<file path="config.mk">
export PLATFORM = asap7
export DESIGN_NAME = ram_scan_reader
export DESIGN_NICKNAME = d
export VERILOG_FILES = /design/src/rtl/ram_scan_pkg.sv /design/src/rtl/ram_word_decode.sv /design/src/rtl/ram_scan_reader.sv
export SDC_FILE = /design/constraint.sdc
export NUM_CORES = 1
export LEC_CHECK = 0
export ABC_AREA = 0
export BUFFER_PORTS_ARGS = -buffer_cell BUFx2_ASAP7_75t_R
export CAP_MARGIN = 20
export CORE_MARGIN = 2
export CORE_UTILIZATION = 40
export CORNER = BC
export DETAILED_ROUTE_END_ITERATION = 7
export PLACE_DENSITY_LB_ADDON = 0.2
export SLEW_MARGIN = 30
export SYNTH_ARGS = -nofsm -noshare
export SYNTH_HDL_FRONTEND = slang
export SYNTH_SLANG_ARGS = --single-unit
</file>
<file path="constraint.sdc">
# times in ps, capacitances in fF
create_clock -name CLK -period 280 [get_ports CLK]
set_input_delay 42 -clock CLK [delete_from_list [all_inputs] [get_ports CLK]]
set_output_delay 42 -clock CLK [all_outputs]
set_load 1 [all_outputs]
</file>
<file path="src/rtl/ram_scan_pkg.sv">
// Shared types and field layout for the 16x4 result RAM word format.
package ram_scan_pkg;

    typedef enum logic [2:0] {
        ST_IDLE,
        ST_SETTLE,
        ST_CAPTURE,
        ST_HOLD,
        ST_DONE
    } scan_state_t;

    // Stored word: bit 3 = adder carry, bits 2:1 = adder sum, bit 0 = F1.
    localparam int WORD_W   = 4;
    localparam int F1_POS   = 0;
    localparam int SUM_LSB  = 1;
    localparam int SUM_MSB  = 2;
    localparam int COUT_POS = 3;

    localparam int ADD_W = 3;
    localparam int CNT_W = 5;
    localparam int TOT_W = 7;

endpackage

</file>
<file path="src/rtl/ram_word_decode.sv">
// Combinational decode of one result-RAM word into F1 and the 3-bit adder result.
module ram_word_decode
    import ram_scan_pkg::*;
(
    input  logic [WORD_W-1:0] word,
    output logic              f1_bit,
    output logic [ADD_W-1:0]  add_val
);

    assign f1_bit  = word[F1_POS];
    assign add_val = {word[COUT_POS], word[SUM_MSB:SUM_LSB]};

endmodule

</file>
<file path="src/rtl/ram_scan_reader.sv">
// Sweeps the result RAM, presents each decoded word over VALID/READY and
// accumulates F1 count, adder total and first-occurrence maximum.
module ram_scan_reader
    import ram_scan_pkg::*;
#(
    parameter int AW         = 4,
    parameter int DW         = 4,
    parameter int FIRST_ADDR = 0,
    parameter int LAST_ADDR  = 15
) (
    input  logic             CLK,
    input  logic             RST,
    input  logic             START,
    input  logic             ABORT,
    output logic [AW-1:0]    A,
    input  logic [DW-1:0]    Do,
    output logic             BUSY,
    output logic             VALID,
    input  logic             READY,
    output logic [AW-1:0]    ADDR_OUT,
    output logic [DW-1:0]    DOUT,
    output logic             F1_BIT,
    output logic [ADD_W-1:0] ADD_VAL,
    output logic [CNT_W-1:0] F1_CNT,
    output logic [TOT_W-1:0] TOTAL,
    output logic [ADD_W-1:0] MAX_VAL,
    output logic [AW-1:0]    MAX_ADDR,
    output logic             DONE
);

    if (LAST_ADDR < FIRST_ADDR) begin : g_bad_range
        $error("ram_scan_reader: LAST_ADDR must be >= FIRST_ADDR");
    end
    if (DW != WORD_W) begin : g_bad_width
        $error("ram_scan_reader: DW must match the 4-bit word layout");
    end

    localparam logic [AW-1:0] FIRST_A = AW'(FIRST_ADDR);
    localparam logic [AW-1:0] LAST_A  = AW'(LAST_ADDR);

    scan_state_t      state_q;
    scan_state_t      state_d;
    logic             dec_f1;
    logic [ADD_W-1:0] dec_add;
    logic             at_last;

    ram_word_decode u_decode (
        .word   (Do),
        .f1_bit (dec_f1),
        .add_val(dec_add)
    );

    assign at_last = (A == LAST_A);

    always_ff @(posedge CLK or posedge RST) begin
        if (RST) state_q <= ST_IDLE;
        else     state_q <= state_d;
    end

    // ABORT only matters while a scan is running; START only when it is not.
    always_comb begin
        state_d = state_q;
        case (state_q)
            ST_IDLE, ST_DONE: if (START) state_d = ST_SETTLE;
            ST_SETTLE:        state_d = ABORT ? ST_IDLE : ST_CAPTURE;
            ST_CAPTURE:       state_d = ABORT ? ST_IDLE : ST_HOLD;
            ST_HOLD: begin
                if (ABORT)      state_d = ST_IDLE;
                else if (READY) state_d = at_last ? ST_DONE : ST_SETTLE;
            end
            default:          state_d = ST_IDLE;
        endcase
    end

    always_comb begin
        BUSY  = 1'b0;
        VALID = 1'b0;
        DONE  = 1'b0;
        case (state_q)
            ST_SETTLE, ST_CAPTURE: BUSY = 1'b1;
            ST_HOLD: begin
                BUSY  = 1'b1;
                VALID = 1'b1;
            end
            ST_DONE: DONE = 1'b1;
            default: ;
        endcase
    end

    // Statistics change only in CAPTURE, so HOLD stalls can never recount an entry.
    always_ff @(posedge CLK or posedge RST) begin
        if (RST) begin
            A        <= '0;
            ADDR_OUT <= '0;
            DOUT     <= '0;
            F1_BIT   <= 1'b0;
            ADD_VAL  <= '0;
            F1_CNT   <= '0;
            TOTAL    <= '0;
            MAX_VAL  <= '0;
            MAX_ADDR <= '0;
        end else begin
            case (state_q)
                ST_IDLE, ST_DONE: begin
                    if (START) begin
                        A        <= FIRST_A;
                        F1_CNT   <= '0;
                        TOTAL    <= '0;
                        MAX_VAL  <= '0;
                        MAX_ADDR <= '0;
                    end
                end
                ST_CAPTURE: begin
                    DOUT     <= Do;
                    F1_BIT   <= dec_f1;
                    ADD_VAL  <= dec_add;
                    ADDR_OUT <= A;
                    F1_CNT   <= F1_CNT + CNT_W'(dec_f1);
                    TOTAL    <= TOTAL + TOT_W'(dec_add);
                    if (dec_add > MAX_VAL) begin
                        MAX_VAL  <= dec_add;
                        MAX_ADDR <= A;
                    end
                end
                ST_HOLD: begin
                    if (!ABORT && READY && !at_last) A <= A + 1'b1;
                end
                default: ;
            endcase
        end
    end

endmodule

</file>
==> impl_metrics.py, run 1 <==
metrics = {
    "run_status": {
        "status": "finished, final reports clean",
    },
    "drt": {
        "remaining_design_rule_violation_count": 0,
        "detail-route-antenna-nets": 0,
        "detailroute.via_count": 1933,
        "finalWirelength_um": 563,
        "route.detailed.wl_per_inst_um": 1.68,
        "vias_per_cell": 5.77,
        "drt_pass1_iterations": 3,
        "drc_marker_count_from_the_first_detailed_route_iteration": 50,
    },
    "setup_path": {
        "rr_startpoint": "state_q[2]",
        "worst-setup-path-type": "reg -> reg",
        "cp_data_required_time_ps": 305,
        "crit_path_max_fanout": 16,
        "worst_setup_path_end_kind": "register",
        "timing.reg2reg.worst_path_depth": 4,
        "critical_path.startpoint_type": "register",
        "rr_endpoint": "TOTAL[0]",
        "arrival_ps": 243,
        "minimum_setup_slack_among_reg_to_reg_paths_ps": 62,
    },
    "grt": {
        "largest_net_degree_at_the_start_of_global_routing": 20,
        "gr-usage-all-layers_pct": 4.62,
        "grt_remaining_overflow": 0,
        "wire_length_of_the_first_global_routing_pass_um": 887,
        "vias_in_the_first_global_route": 1772,
    },
    "clocking": {
        "cts_post_setup_buffers_inserted": 0,
        "cts.path.max_buffers": 2,
        "post_cts_resize_count": 0,
        "cts_tree": "built",
        "htreeDepth": 2,
        "cts-root-buf": "BUFx2_ASAP7_75t_R",
        "cts_hold_buf": 0,
        "insertion_delay_ps": 37,
        "total_number_of_clock_tree_sinks": 34,
        "clock_pin_slew_worst_setup_and_hold_paths_ps": 23,
        "cts-buffers-inserted": 5,
    },
    "cells_and_area": {
        "final_net_count": 286,
        "diode_insertion_count_for_antenna_repair": 0,
        "final_cell_area_sq_um": 33.6,
        "instances_no_fill": 335,
        "area_occupied_by_multi_input_gates_sq_um": 11.1,
        "layout.filler_cells": 397,
        "final_common_cell": "BUFx2_ASAP7_75t_R",
        "area_delta_synth_final_pct": 23.4,
        "area.sequential_sq_um": 12.9,
        "drive_gt1_share_pct": 32.5,
        "highest_count_cells_in_the_layout_ignoring_fill_and_taps": "52 x BUFx2_ASAP7_75t_R, 45 x INVx1_ASAP7_75t_R, 34 x DFFASRHQNx1_ASAP7_75t_R, 34 x TIEHIx1_ASAP7_75t_R, 18 x NAND2x1_ASAP7_75t_R",
    },
    "synth": {
        "synth_area_sq_um": 27.2,
        "post-synth-top-area-fraction_pct": 47.3,
        "dominant_combinational_cell_family_by_area_after_synthesis": "simple AND/OR/NAND/NOR gates",
        "synth_xor_xnor_area_share_pct": 1.18,
        "yosysWarningCount": 1,
        "synthDistinctLibCells": 33,
        "synth_sequential_area_ratio_pct": 47.3,
        "postSynthRegisterBits": 34,
        "fraction_of_the_mapped_netlist_area_in_adder_cells_pct": 2.19,
        "synth_compound_gate_area_share_pct": 18.1,
        "synthesis.area_per_instance_sq_um": 0.135,
        "syn-instance-count": 201,
        "synthTopCellsByArea": "DFFASRHQNx1_ASAP7_75t_R 47%, INVx1_ASAP7_75t_R 7.2%, NAND2x1_ASAP7_75t_R 5.8%",
        "synth_area_leader_cell": "DFFASRHQNx1_ASAP7_75t_R",
        "synth_simple_gate_area_share_pct": 19.3,
    },
    "placement": {
        "io_buffers": 46,
        "dpl-instance-area_sq_um": 32.8,
        "place_hpwl_um": 449,
        "place.gp.congestion": 0.539,
        "placed_cell_count": 327,
    },
    "timing": {
        "totalNegativeSetupSlack_ps": 0,
        "fin_crit_sh_pct": 78.0,
        "grt_setup_unrepaired": "false",
        "worst_pin_slew_ps": 104,
        "timing_hold_violations_final": 0,
        "report.final.slew_viol_count": 0,
        "achievable-frequency_mhz": 4580,
        "worst_slew_margin_rel_pct": 67.5,
        "clock_skew_ps": 3.05,
        "finalSetupViolCount": 0,
        "final.min_clock_period_ps": 218,
    },
    "floorplanning": {
        "floorplan.rows": 29,
        "die_w_um": 12.3,
        "fp.dieArea_sq_um": 150,
        "floorplan.initialDensity_pct": 42.7,
        "design.portCount": 47,
        "die-height_um": 12.3,
        "core_sq_um": 63.8,
    },
    "hold_path": {
        "min-delay-start": "ABORT",
        "hold_end": "state_q[1]",
        "hold_depth": 3,
        "worst_hold_check_path_type": "in -> reg",
    },
    "power_and_ir_drop": {
        "power-per-cell-area_nw_per_um2": 19700,
        "max-vdd-ir-drop_uv": 4250,
        "power_leakage_nw": 15.8,
        "finalPower_mw": 0.662,
    },
    "job": {
        "cap_violations": 0,
    },
}
cells in the mapped netlist:
cell type,instances
AND4x2_ASAP7_75t_R,1
OR2x2_ASAP7_75t_R,4
OA21x2_ASAP7_75t_R,10
NOR2x1_ASAP7_75t_R,10
NAND3x1_ASAP7_75t_R,1
OR3x1_ASAP7_75t_R,3
AND4x1_ASAP7_75t_R,1
BUFx3_ASAP7_75t_R,3
BUFx2_ASAP7_75t_R,8
TIEHIx1_ASAP7_75t_R,1
AO31x2_ASAP7_75t_R,1
AND2x2_ASAP7_75t_R,6
INVx1_ASAP7_75t_R,45
OR5x1_ASAP7_75t_R,1
OAI22x1_ASAP7_75t_R,7
AOI21x1_ASAP7_75t_R,1
AOI211x1_ASAP7_75t_R,1
OA211x2_ASAP7_75t_R,4
BUFx6f_ASAP7_75t_R,2
OAI21x1_ASAP7_75t_R,1
OR3x2_ASAP7_75t_R,1
DFFASRHQNx1_ASAP7_75t_R,34
OR4x1_ASAP7_75t_R,1
INVx4_ASAP7_75t_R,1
MAJx2_ASAP7_75t_R,3
AO32x1_ASAP7_75t_R,4
FAx1_ASAP7_75t_R,1
AND3x1_ASAP7_75t_R,11
AO22x1_ASAP7_75t_R,2
AO21x2_ASAP7_75t_R,1
AO21x1_ASAP7_75t_R,11
NAND2x1_ASAP7_75t_R,18
XNOR2x2_ASAP7_75t_R,2
flip-flops by register name, summed over array words and instances, names as in the netlist:
| signal | flops |
|---|---|
| F1_CNT | 5 |
| ADDR_OUT | 4 |
| MAX_ADDR | 4 |
| TOTAL | 7 |
| state_q | 3 |
| A | 4 |
| DOUT | 4 |
| MAX_VAL | 3 |
worst max path at each step:
stage	start	to	slack, ps	cells after the start
after floorplan	TOTAL[1]	TOTAL[6]	97	6
after detailed placement	state_q[2]	TOTAL[0]	67	4
after CTS	state_q[2]	TOTAL[0]	62	4
final	state_q[2]	TOTAL[0]	62	4
after global placement	state_q[2]	TOTAL[0]	69	4
after global routing	state_q[2]	TOTAL[0]	54	4
layer usage:
layer	track usage (%)	wire length [um]	up-vias
M7	0	0	-
M6	0	0	0
M5	1.88	24	0
M4	1.99	51	22
M3	8.26	247	91
M2	10.6	239	1070
M1	-	-	750
where the power goes:
group / internal, mW / leakage [nW] / switching [mW]
combinational: 0.141 / 11.5 / 0.141
clock: 0.0685 / 0.641 / 0.0595
sequential: 0.210 / 3.66 / 0.0415
total: 0.419 / 15.8 / 0.242
stage by stage:
| step | hold WS, ps | setup slack [ps] | utilization, % |
|---|---|---|---|
| finish | 18.6 | 61.7 | 52.6 |
| global route | 16.4 | 54.3 | 52.6 |
| CTS | 16.9 | 61.7 | 52.6 |
| detailed placement | 39.3 | 66.9 | 51.3 |
| global placement | 39.2 | 68.9 | 51.3 |
| floorplan | 37.5 | 96.7 | - |
area by class of cell:
type | instances | share of cell area, %
Clock buffer | 8 | 2.52
Inverter | 46 | 6.12
Multi-Input combinational cell | 107 | 33.1
Sequential cell | 34 | 38.4
Tap cell | 58 | 5.03
Tie cell | 34 | 4.43
Timing Repair Buffer | 48 | 10.5
worst max-delay path, cell delays in order (launching register included):
cell	delay, ps
DFFASRHQNx1_ASAP7_75t_R	66
AND3x1_ASAP7_75t_R	66
BUFx3_ASAP7_75t_R	36
AND3x1_ASAP7_75t_R	20
OR2x2_ASAP7_75t_R	14
kinds of logic (layout without fill, tap and decap cells):
family | Yosys count | count (layout)
simple gates | 58 | 58
fa+ha+maj | 4 | 4
flops | 34 | 34
xor+xnor | 2 | 2
buf+inv | 59 | 102
other cells | 1 | 34
compound gates | 43 | 43
Power figures use the tool's default switching activity.
==> run 2: changes to the inputs <==
--- a/config.mk
+++ b/config.mk
@@ -5,7 +5,7 @@
 export SDC_FILE = /design/constraint.sdc
 export NUM_CORES = 1
 export LEC_CHECK = 0
-export ABC_AREA = 0
+export ABC_AREA = 1
 export BUFFER_PORTS_ARGS = -buffer_cell BUFx2_ASAP7_75t_R
 export CAP_MARGIN = 20
 export CORE_MARGIN = 2
==> constraint.sdc (replaced) <==
# times in ps, capacitances in fF
create_clock -name CLK -period 190 [get_ports CLK]
set_input_delay 28.5 -clock CLK [delete_from_list [all_inputs] [get_ports CLK]]
set_output_delay 28.5 -clock CLK [all_outputs]
set_load 1 [all_outputs]
==> run 2 against run 1 <==
Compared with the run above:
- area after synthesis rose by 9.5%
- flip-flop and latch count is the same
- critical path depth grew 1
- largest power group unchanged
==> impl_metrics.py, run 2 <==
metrics = {
    "run_status": {
        "status": "finished, final reports clean",
    },
    "placement": {
        "place.gp.congestion": 0.560,
        "detailedPlace.worstSlack_ps": 16.5,
        "io_buffers": 46,
        "placed_cell_count": 364,
        "place_hpwl_um": 470,
    },
    "cells_and_area": {
        "drive_gt1_share_pct": 32.3,
        "max_flop_register": "TOTAL",
        "diode_insertion_count_for_antenna_repair": 0,
        "final_common_cell": "BUFx2_ASAP7_75t_R",
        "largest_reg_flops": 7,
        "highest_count_cells_in_the_layout_ignoring_fill_and_taps": "53 x BUFx2_ASAP7_75t_R, 40 x INVx1_ASAP7_75t_R, 34 x DFFASRHQNx1_ASAP7_75t_R, 34 x TIEHIx1_ASAP7_75t_R, 32 x NOR2x1_ASAP7_75t_R",
        "final_net_count": 323,
        "finalCoreUtilization_pct": 52.7,
        "area_delta_synth_final_pct": 26.2,
        "largestRegisters": "TOTAL: 7 flops, F1_CNT: 5 flops",
        "instances_no_fill": 375,
    },
    "clocking": {
        "cts_tree": "built",
        "cts-root-buf": "BUFx2_ASAP7_75t_R",
        "cts.path.max_buffers": 2,
        "total_number_of_clock_tree_sinks": 34,
        "clock_pin_slew_worst_setup_and_hold_paths_ps": 22,
        "insertion_delay_ps": 37,
        "cts-buffers-inserted": 5,
        "cts_hold_buf": 0,
        "htreeDepth": 2,
    },
    "synth": {
        "synthDistinctLibCells": 27,
        "synth_area_leader_cell": "DFFASRHQNx1_ASAP7_75t_R",
        "synth_area_sq_um": 29.8,
        "synthArstFlopShare_pct": 100,
        "postSynthRegisterBits": 34,
        "synth_sequential_area_ratio_pct": 43.2,
        "synthTopCellsByArea": "DFFASRHQNx1_ASAP7_75t_R 43%, NOR2x1_ASAP7_75t_R 9.4%, OAI21x1_ASAP7_75t_R 7.4%",
        "syn-instance-count": 218,
        "yosysWarningCount": 1,
        "post_synth_most_frequent_cells": "41 x INVx1_ASAP7_75t_R, 34 x DFFASRHQNx1_ASAP7_75t_R, 32 x NOR2x1_ASAP7_75t_R",
        "synthesis.area_per_instance_sq_um": 0.137,
        "synth_top_flop_cell": "DFFASRHQNx1_ASAP7_75t_R",
        "synthMostInstantiatedCell": "INVx1_ASAP7_75t_R",
        "post-synth-top-area-fraction_pct": 43.2,
    },
    "drt": {
        "route.detailed.wl_per_inst_um": 1.53,
        "drc_marker_count_from_the_first_detailed_route_iteration": 44,
        "finalWirelength_um": 574,
        "detail-route-antenna-nets": 0,
        "detailroute.via_count": 2065,
        "vias_per_cell": 5.51,
        "drt_pass1_iterations": 2,
        "remaining_design_rule_violation_count": 0,
    },
    "grt": {
        "gr-usage-all-layers_pct": 4.45,
        "grt-busiest-layer": "M2",
        "wire_length_of_the_first_global_routing_pass_um": 929,
        "largest_net_degree_at_the_start_of_global_routing": 35,
        "gr-usage-m3_pct": 8.39,
        "vias_in_the_first_global_route": 1843,
        "grt_use_m4_pct": 1.74,
        "grt_remaining_overflow": 0,
        "gr_util_m2_pct": 9.97,
    },
    "timing": {
        "clock_skew_ps": 2.92,
        "worst_pin_slew_ps": 77.4,
        "report.final.slew_viol_count": 0,
        "worst_slew_margin_rel_pct": 75.8,
        "totalNegativeSetupSlack_ps": 0,
        "hold_ws_ps": 10.0,
        "finalWorstSetupSlack_ps": 8.13,
        "grt_setup_unrepaired": "false",
        "fin_crit_sh_pct": 95.7,
        "final.min_clock_period_ps": 182,
        "achievable-frequency_mhz": 5500,
        "timing_hold_violations_final": 0,
        "finalSetupViolCount": 0,
    },
    "setup_path": {
        "crit_path_max_fanout": 5,
        "arrival_ps": 153,
        "worstPathBufferInverterCount": 3,
        "critical_path.startpoint_type": "register",
        "crit_family": "flip-flops",
        "crit_path_top_delay_cell": "DFFASRHQNx1_ASAP7_75t_R",
        "path_cells": "BUFx3 -> NOR2x2 -> NAND2x2 -> INVx2 -> BUFx2",
        "worst-setup-path-type": "reg -> out",
        "cp_data_required_time_ps": 162,
        "critPathMaxStageDelay_ps": 45,
        "worst_setup_path_end_kind": "primary output",
    },
    "floorplanning": {
        "die_w_um": 12.6,
        "floorplan.rows": 31,
        "floorplan.initialDensity_pct": 41.8,
        "design.portCount": 47,
        "die-height_um": 12.6,
        "fp.dieArea_sq_um": 160,
        "core_sq_um": 71.4,
    },
    "power_and_ir_drop": {
        "power_leakage_nw": 18.3,
        "max-vdd-ir-drop_uv": 7020,
        "power-per-cell-area_nw_per_um2": 29600,
    },
    "job": {
        "cap_violations": 0,
    },
    "hold_path": {
        "worst_hold_check_path_type": "in -> reg",
    },
}
-- run 2: final timing paths --
kind,start,to,slack (ps),cells past startpoint
min in group asynchronous,RST,A[1],14,3
max in group asynchronous,RST,F1_CNT[0],156,3
worst min register to register,MAX_ADDR[1],MAX_ADDR[1],38,1
worst min-delay path,START,F1_CNT[4],10,3
worst max register to register,state_q[0],A[3],11,9
worst max-delay path,state_q[1],VALID,8,5
-- run 2: logic make-up after synthesis --
kind of cell	Yosys count	share of synthesized area [%]
xor gates and xnor gates	2	1.08
and+or+nand+nor	73	25.8
buffers and inverters	55	9.92
DFF	34	43.2
other	1	0.147
AOI/OAI and AO/OA	51	18.8
adders and majority gates	2	1.12
-- run 2: final cells by class --
cell class	count	area [sq um]
Inverter	47	2.17
Multi-Input combinational cell	128	13.9
Timing Repair Buffer	63	4.84
Tap cell	62	1.81
Tie cell	34	1.49
Fill cell	392	33.8
Sequential cell	34	12.9
Clock buffer	7	0.510
-- run 2: per-stage QoR --
step	cell area, sq um	total power [mW]
global placement	36.8	0.976
detailed placement	36.8	0.979
finish	37.6	1.11
global route	37.6	1.17
CTS	37.5	1.12
floorplan	31.3	0.817
-- run 2: routing by layer --
metal  part of all wire [%]  routed length, um
M2                       42                243
M4                      7.3                 42
M3                       47                267
M5                      3.7                 21
M7                        0                  0
M6                        0                  0
-- run 2: timing repair --
| item | 4_1_cts | 5_1_grt |
|---|---|---|
| pin swaps | 0 | 2 |
| setup buffers | 2 | 2 |
| endpoints found under the setup margin | 1 | 2 |
| endpoints found under the hold margin | 0 | 0 |
| resized for setup | 0 | 1 |
-- run 2: power breakdown --
group | switching (mW) | internal [mW] | total (mW)
registers | 0.0477 | 0.301 | 0.348
logic | 0.359 | 0.271 | 0.630
clock network | 0.0858 | 0.0489 | 0.135
-- run 2: worst min-delay path, cell delays in order --
cell	delay, ps
BUFx2_ASAP7_75t_R	12
AO21x1_ASAP7_75t_R	15
OAI21x1_ASAP7_75t_R	7
==> run 3: changes to the inputs <==
--- a/config.mk
+++ b/config.mk
@@ -6,8 +6,8 @@
 export NUM_CORES = 1
 export LEC_CHECK = 0
 export ABC_AREA = 1
-export BUFFER_PORTS_ARGS = -buffer_cell BUFx2_ASAP7_75t_R
-export CAP_MARGIN = 20
+export BUFFER_PORTS_ARGS = -buffer_cell BUFx4_ASAP7_75t_R
+export CAP_MARGIN = 40
 export CORE_MARGIN = 2
 export CORE_UTILIZATION = 40
 export CORNER = BC
==> run 3 against run 2 <==
Compared with the run above:
- routed wire length grew 1.2%
- via count grew 0.53%
- flip-flop and latch count is the same
- total power up 10%
- global-route usage up 0.10 points
- clock skew increased by 0.14 ps
- combinational power increased by 9.7%
- non-clock buffer count is the same
- sequential share of layout area down 1.5 points
- critical endpoint is now DONE
==> impl_metrics.py, run 3 (synthesis results as in run 2) <==
metrics = {
    "cells_and_area": {
        "finalCoreUtilization_pct": 55.1,
        "final_net_count": 323,
        "largestRegisters": "TOTAL: 7 flops, F1_CNT: 5 flops",
        "highest_count_cells_in_the_layout_ignoring_fill_and_taps": "46 x BUFx4_ASAP7_75t_R, 40 x INVx1_ASAP7_75t_R, 34 x DFFASRHQNx1_ASAP7_75t_R, 34 x TIEHIx1_ASAP7_75t_R, 31 x NOR2x1_ASAP7_75t_R",
        "layout.filler_cells": 419,
        "largest_reg_flops": 7,
        "area_occupied_by_multi_input_gates_sq_um": 14.0,
        "area_delta_synth_final_pct": 32.0,
        "area.sequential_sq_um": 12.9,
        "max_flop_register": "TOTAL",
        "final_common_cell": "BUFx4_ASAP7_75t_R",
        "drive_gt1_share_pct": 32.8,
        "final_cell_area_sq_um": 39.4,
        "diode_insertion_count_for_antenna_repair": 0,
    },
    "run_status": {
        "status": "finished, final reports clean",
    },
    "floorplanning": {
        "design.portCount": 47,
        "floorplan.rows": 31,
        "floorplan.initialDensity_pct": 41.8,
        "die-height_um": 12.6,
        "core_sq_um": 71.4,
        "fp.dieArea_sq_um": 160,
        "die_w_um": 12.6,
    },
    "timing": {
        "clock_skew_ps": 3.06,
        "hold_ws_ps": 14.0,
        "achievable-frequency_mhz": 5520,
        "grt_setup_unrepaired": "false",
        "timing_hold_violations_final": 0,
        "report.final.slew_viol_count": 0,
        "worst_slew_margin_rel_pct": 76.3,
        "totalNegativeSetupSlack_ps": 0,
        "finalSetupViolCount": 0,
        "final.min_clock_period_ps": 181,
        "worst_pin_slew_ps": 75.7,
        "fin_crit_sh_pct": 95.3,
    },
    "drt": {
        "drt_pass1_iterations": 3,
        "remaining_design_rule_violation_count": 0,
        "detailroute.via_count": 2076,
        "finalWirelength_um": 581,
        "top_layer": "M5",
        "vias_per_cell": 5.52,
        "drc_marker_count_from_the_first_detailed_route_iteration": 63,
        "wl_m3_um": 271,
        "route.detailed.wl_per_inst_um": 1.55,
        "dr_wl_m4_um": 49,
        "detail-route-antenna-nets": 0,
        "drt-m2-wl_um": 235,
    },
    "grt": {
        "vias_in_the_first_global_route": 1957,
        "largest_net_degree_at_the_start_of_global_routing": 35,
        "grt_remaining_overflow": 0,
        "wire_length_of_the_first_global_routing_pass_um": 955,
        "gr-usage-all-layers_pct": 4.55,
    },
    "setup_path": {
        "crit_path_max_fanout": 4,
        "arrival_ps": 153,
        "worst-setup-path-type": "reg -> out",
        "worst_setup_path_end_kind": "primary output",
        "cp_data_required_time_ps": 162,
        "critical_path.startpoint_type": "register",
    },
    "clocking": {
        "cts_tree": "built",
        "cts-buffers-inserted": 5,
        "insertion_delay_ps": 37,
        "total_number_of_clock_tree_sinks": 34,
        "htreeDepth": 2,
        "clock_pin_slew_worst_setup_and_hold_paths_ps": 23,
        "cts-root-buf": "BUFx2_ASAP7_75t_R",
        "cts_hold_buf": 0,
        "cts.path.max_buffers": 2,
    },
    "power_and_ir_drop": {
        "power_leakage_nw": 20.2,
        "power-per-cell-area_nw_per_um2": 31200,
        "max-vdd-ir-drop_uv": 6180,
    },
    "placement": {
        "io_buffers": 46,
        "place.gp.congestion": 0.550,
        "place_hpwl_um": 475,
        "dpl-instance-area_sq_um": 38.0,
    },
    "job": {
        "cap_violations": 0,
    },
    "hold_path": {
        "worst_hold_check_path_type": "in -> reg",
    },
}
[run 3: cell count changes in the layout (fill, tap and decap cells not counted)]
cell | previous run | this run
NOR2x2_ASAP7_75t_R | 6 | 7
BUFx12_ASAP7_75t_R | 0 | 1
NOR2x1_ASAP7_75t_R | 32 | 31
BUFx2_ASAP7_75t_R | 53 | 6
BUFx4_ASAP7_75t_R | 0 | 46
BUFx8_ASAP7_75t_R | 0 | 1
[run 3: what timing repair did]
item / 4_1_cts / 5_1_grt
setup endpoints to repair: 3 / 8
pin swaps: 1 / 0
setup buffers: 4 / 1
gates resized for setup: 0 / 2
[run 3: area by class of cell]
type | instances | area share [%]
clock buffers | 8 | 2.15
inverters | 47 | 5.52
multi-input cells | 128 | 35.5
flip-flops and latches | 34 | 32.7
well taps | 62 | 4.59
tie cells | 34 | 3.78
repair buffers | 63 | 15.7
[run 3: final timing paths]
path / startpoint / end / slack, ps / depth (start not counted)
worst max-delay path: state_q[2] / DONE / 9 / 4
worst min register to register: MAX_ADDR[3] / MAX_ADDR[3] / 39 / 1
worst min-delay path: START / F1_CNT[4] / 14 / 3
max in group asynchronous: RST / DOUT[2] / 150 / 3
worst max register to register: state_q[0] / MAX_VAL[1] / 14 / 6
min in group asynchronous: RST / A[1] / 20 / 3
[run 3: worst max-delay path, stage by stage, from the launching register on]
cell and delay (ps):
DFFASRHQNx1_ASAP7_75t_R 46, BUFx3_ASAP7_75t_R 21, INVx1_ASAP7_75t_R 11, AND3x1_ASAP7_75t_R 18
BUFx4_ASAP7_75t_R 18
[run 3: metal layers]
layer / GRT usage [%] / up-vias
M4: 1.64 / 25
M3: 8.56 / 109
M5: 1.76 / 0
M1: - / 823
M7: 0 / -
M2: 10.3 / 1119
M6: 0 / 0
[run 3: power breakdown]
part | internal [mW] | total [mW] | leakage (nW) | switching, mW
logic | 0.329 | 0.691 | 16.0 | 0.362
registers | 0.301 | 0.349 | 3.57 | 0.0483
clock network | 0.101 | 0.190 | 0.641 | 0.0890
total | 0.731 | 1.23 | 20.2 | 0.499
[run 3: through the flow]
| stage | cells | total power [mW] | worst slack [ps] |
|---|---|---|---|
| floorplan | 251 | 0.817 | 14.4 |
| global placement | 363 | 1.03 | 13.9 |
| detailed placement | 363 | 1.03 | 10.8 |
| CTS | 375 | 1.24 | 0.567 |
| global route | 376 | 1.28 | 0.839 |
| finish | 376 | 1.23 | 8.87 |
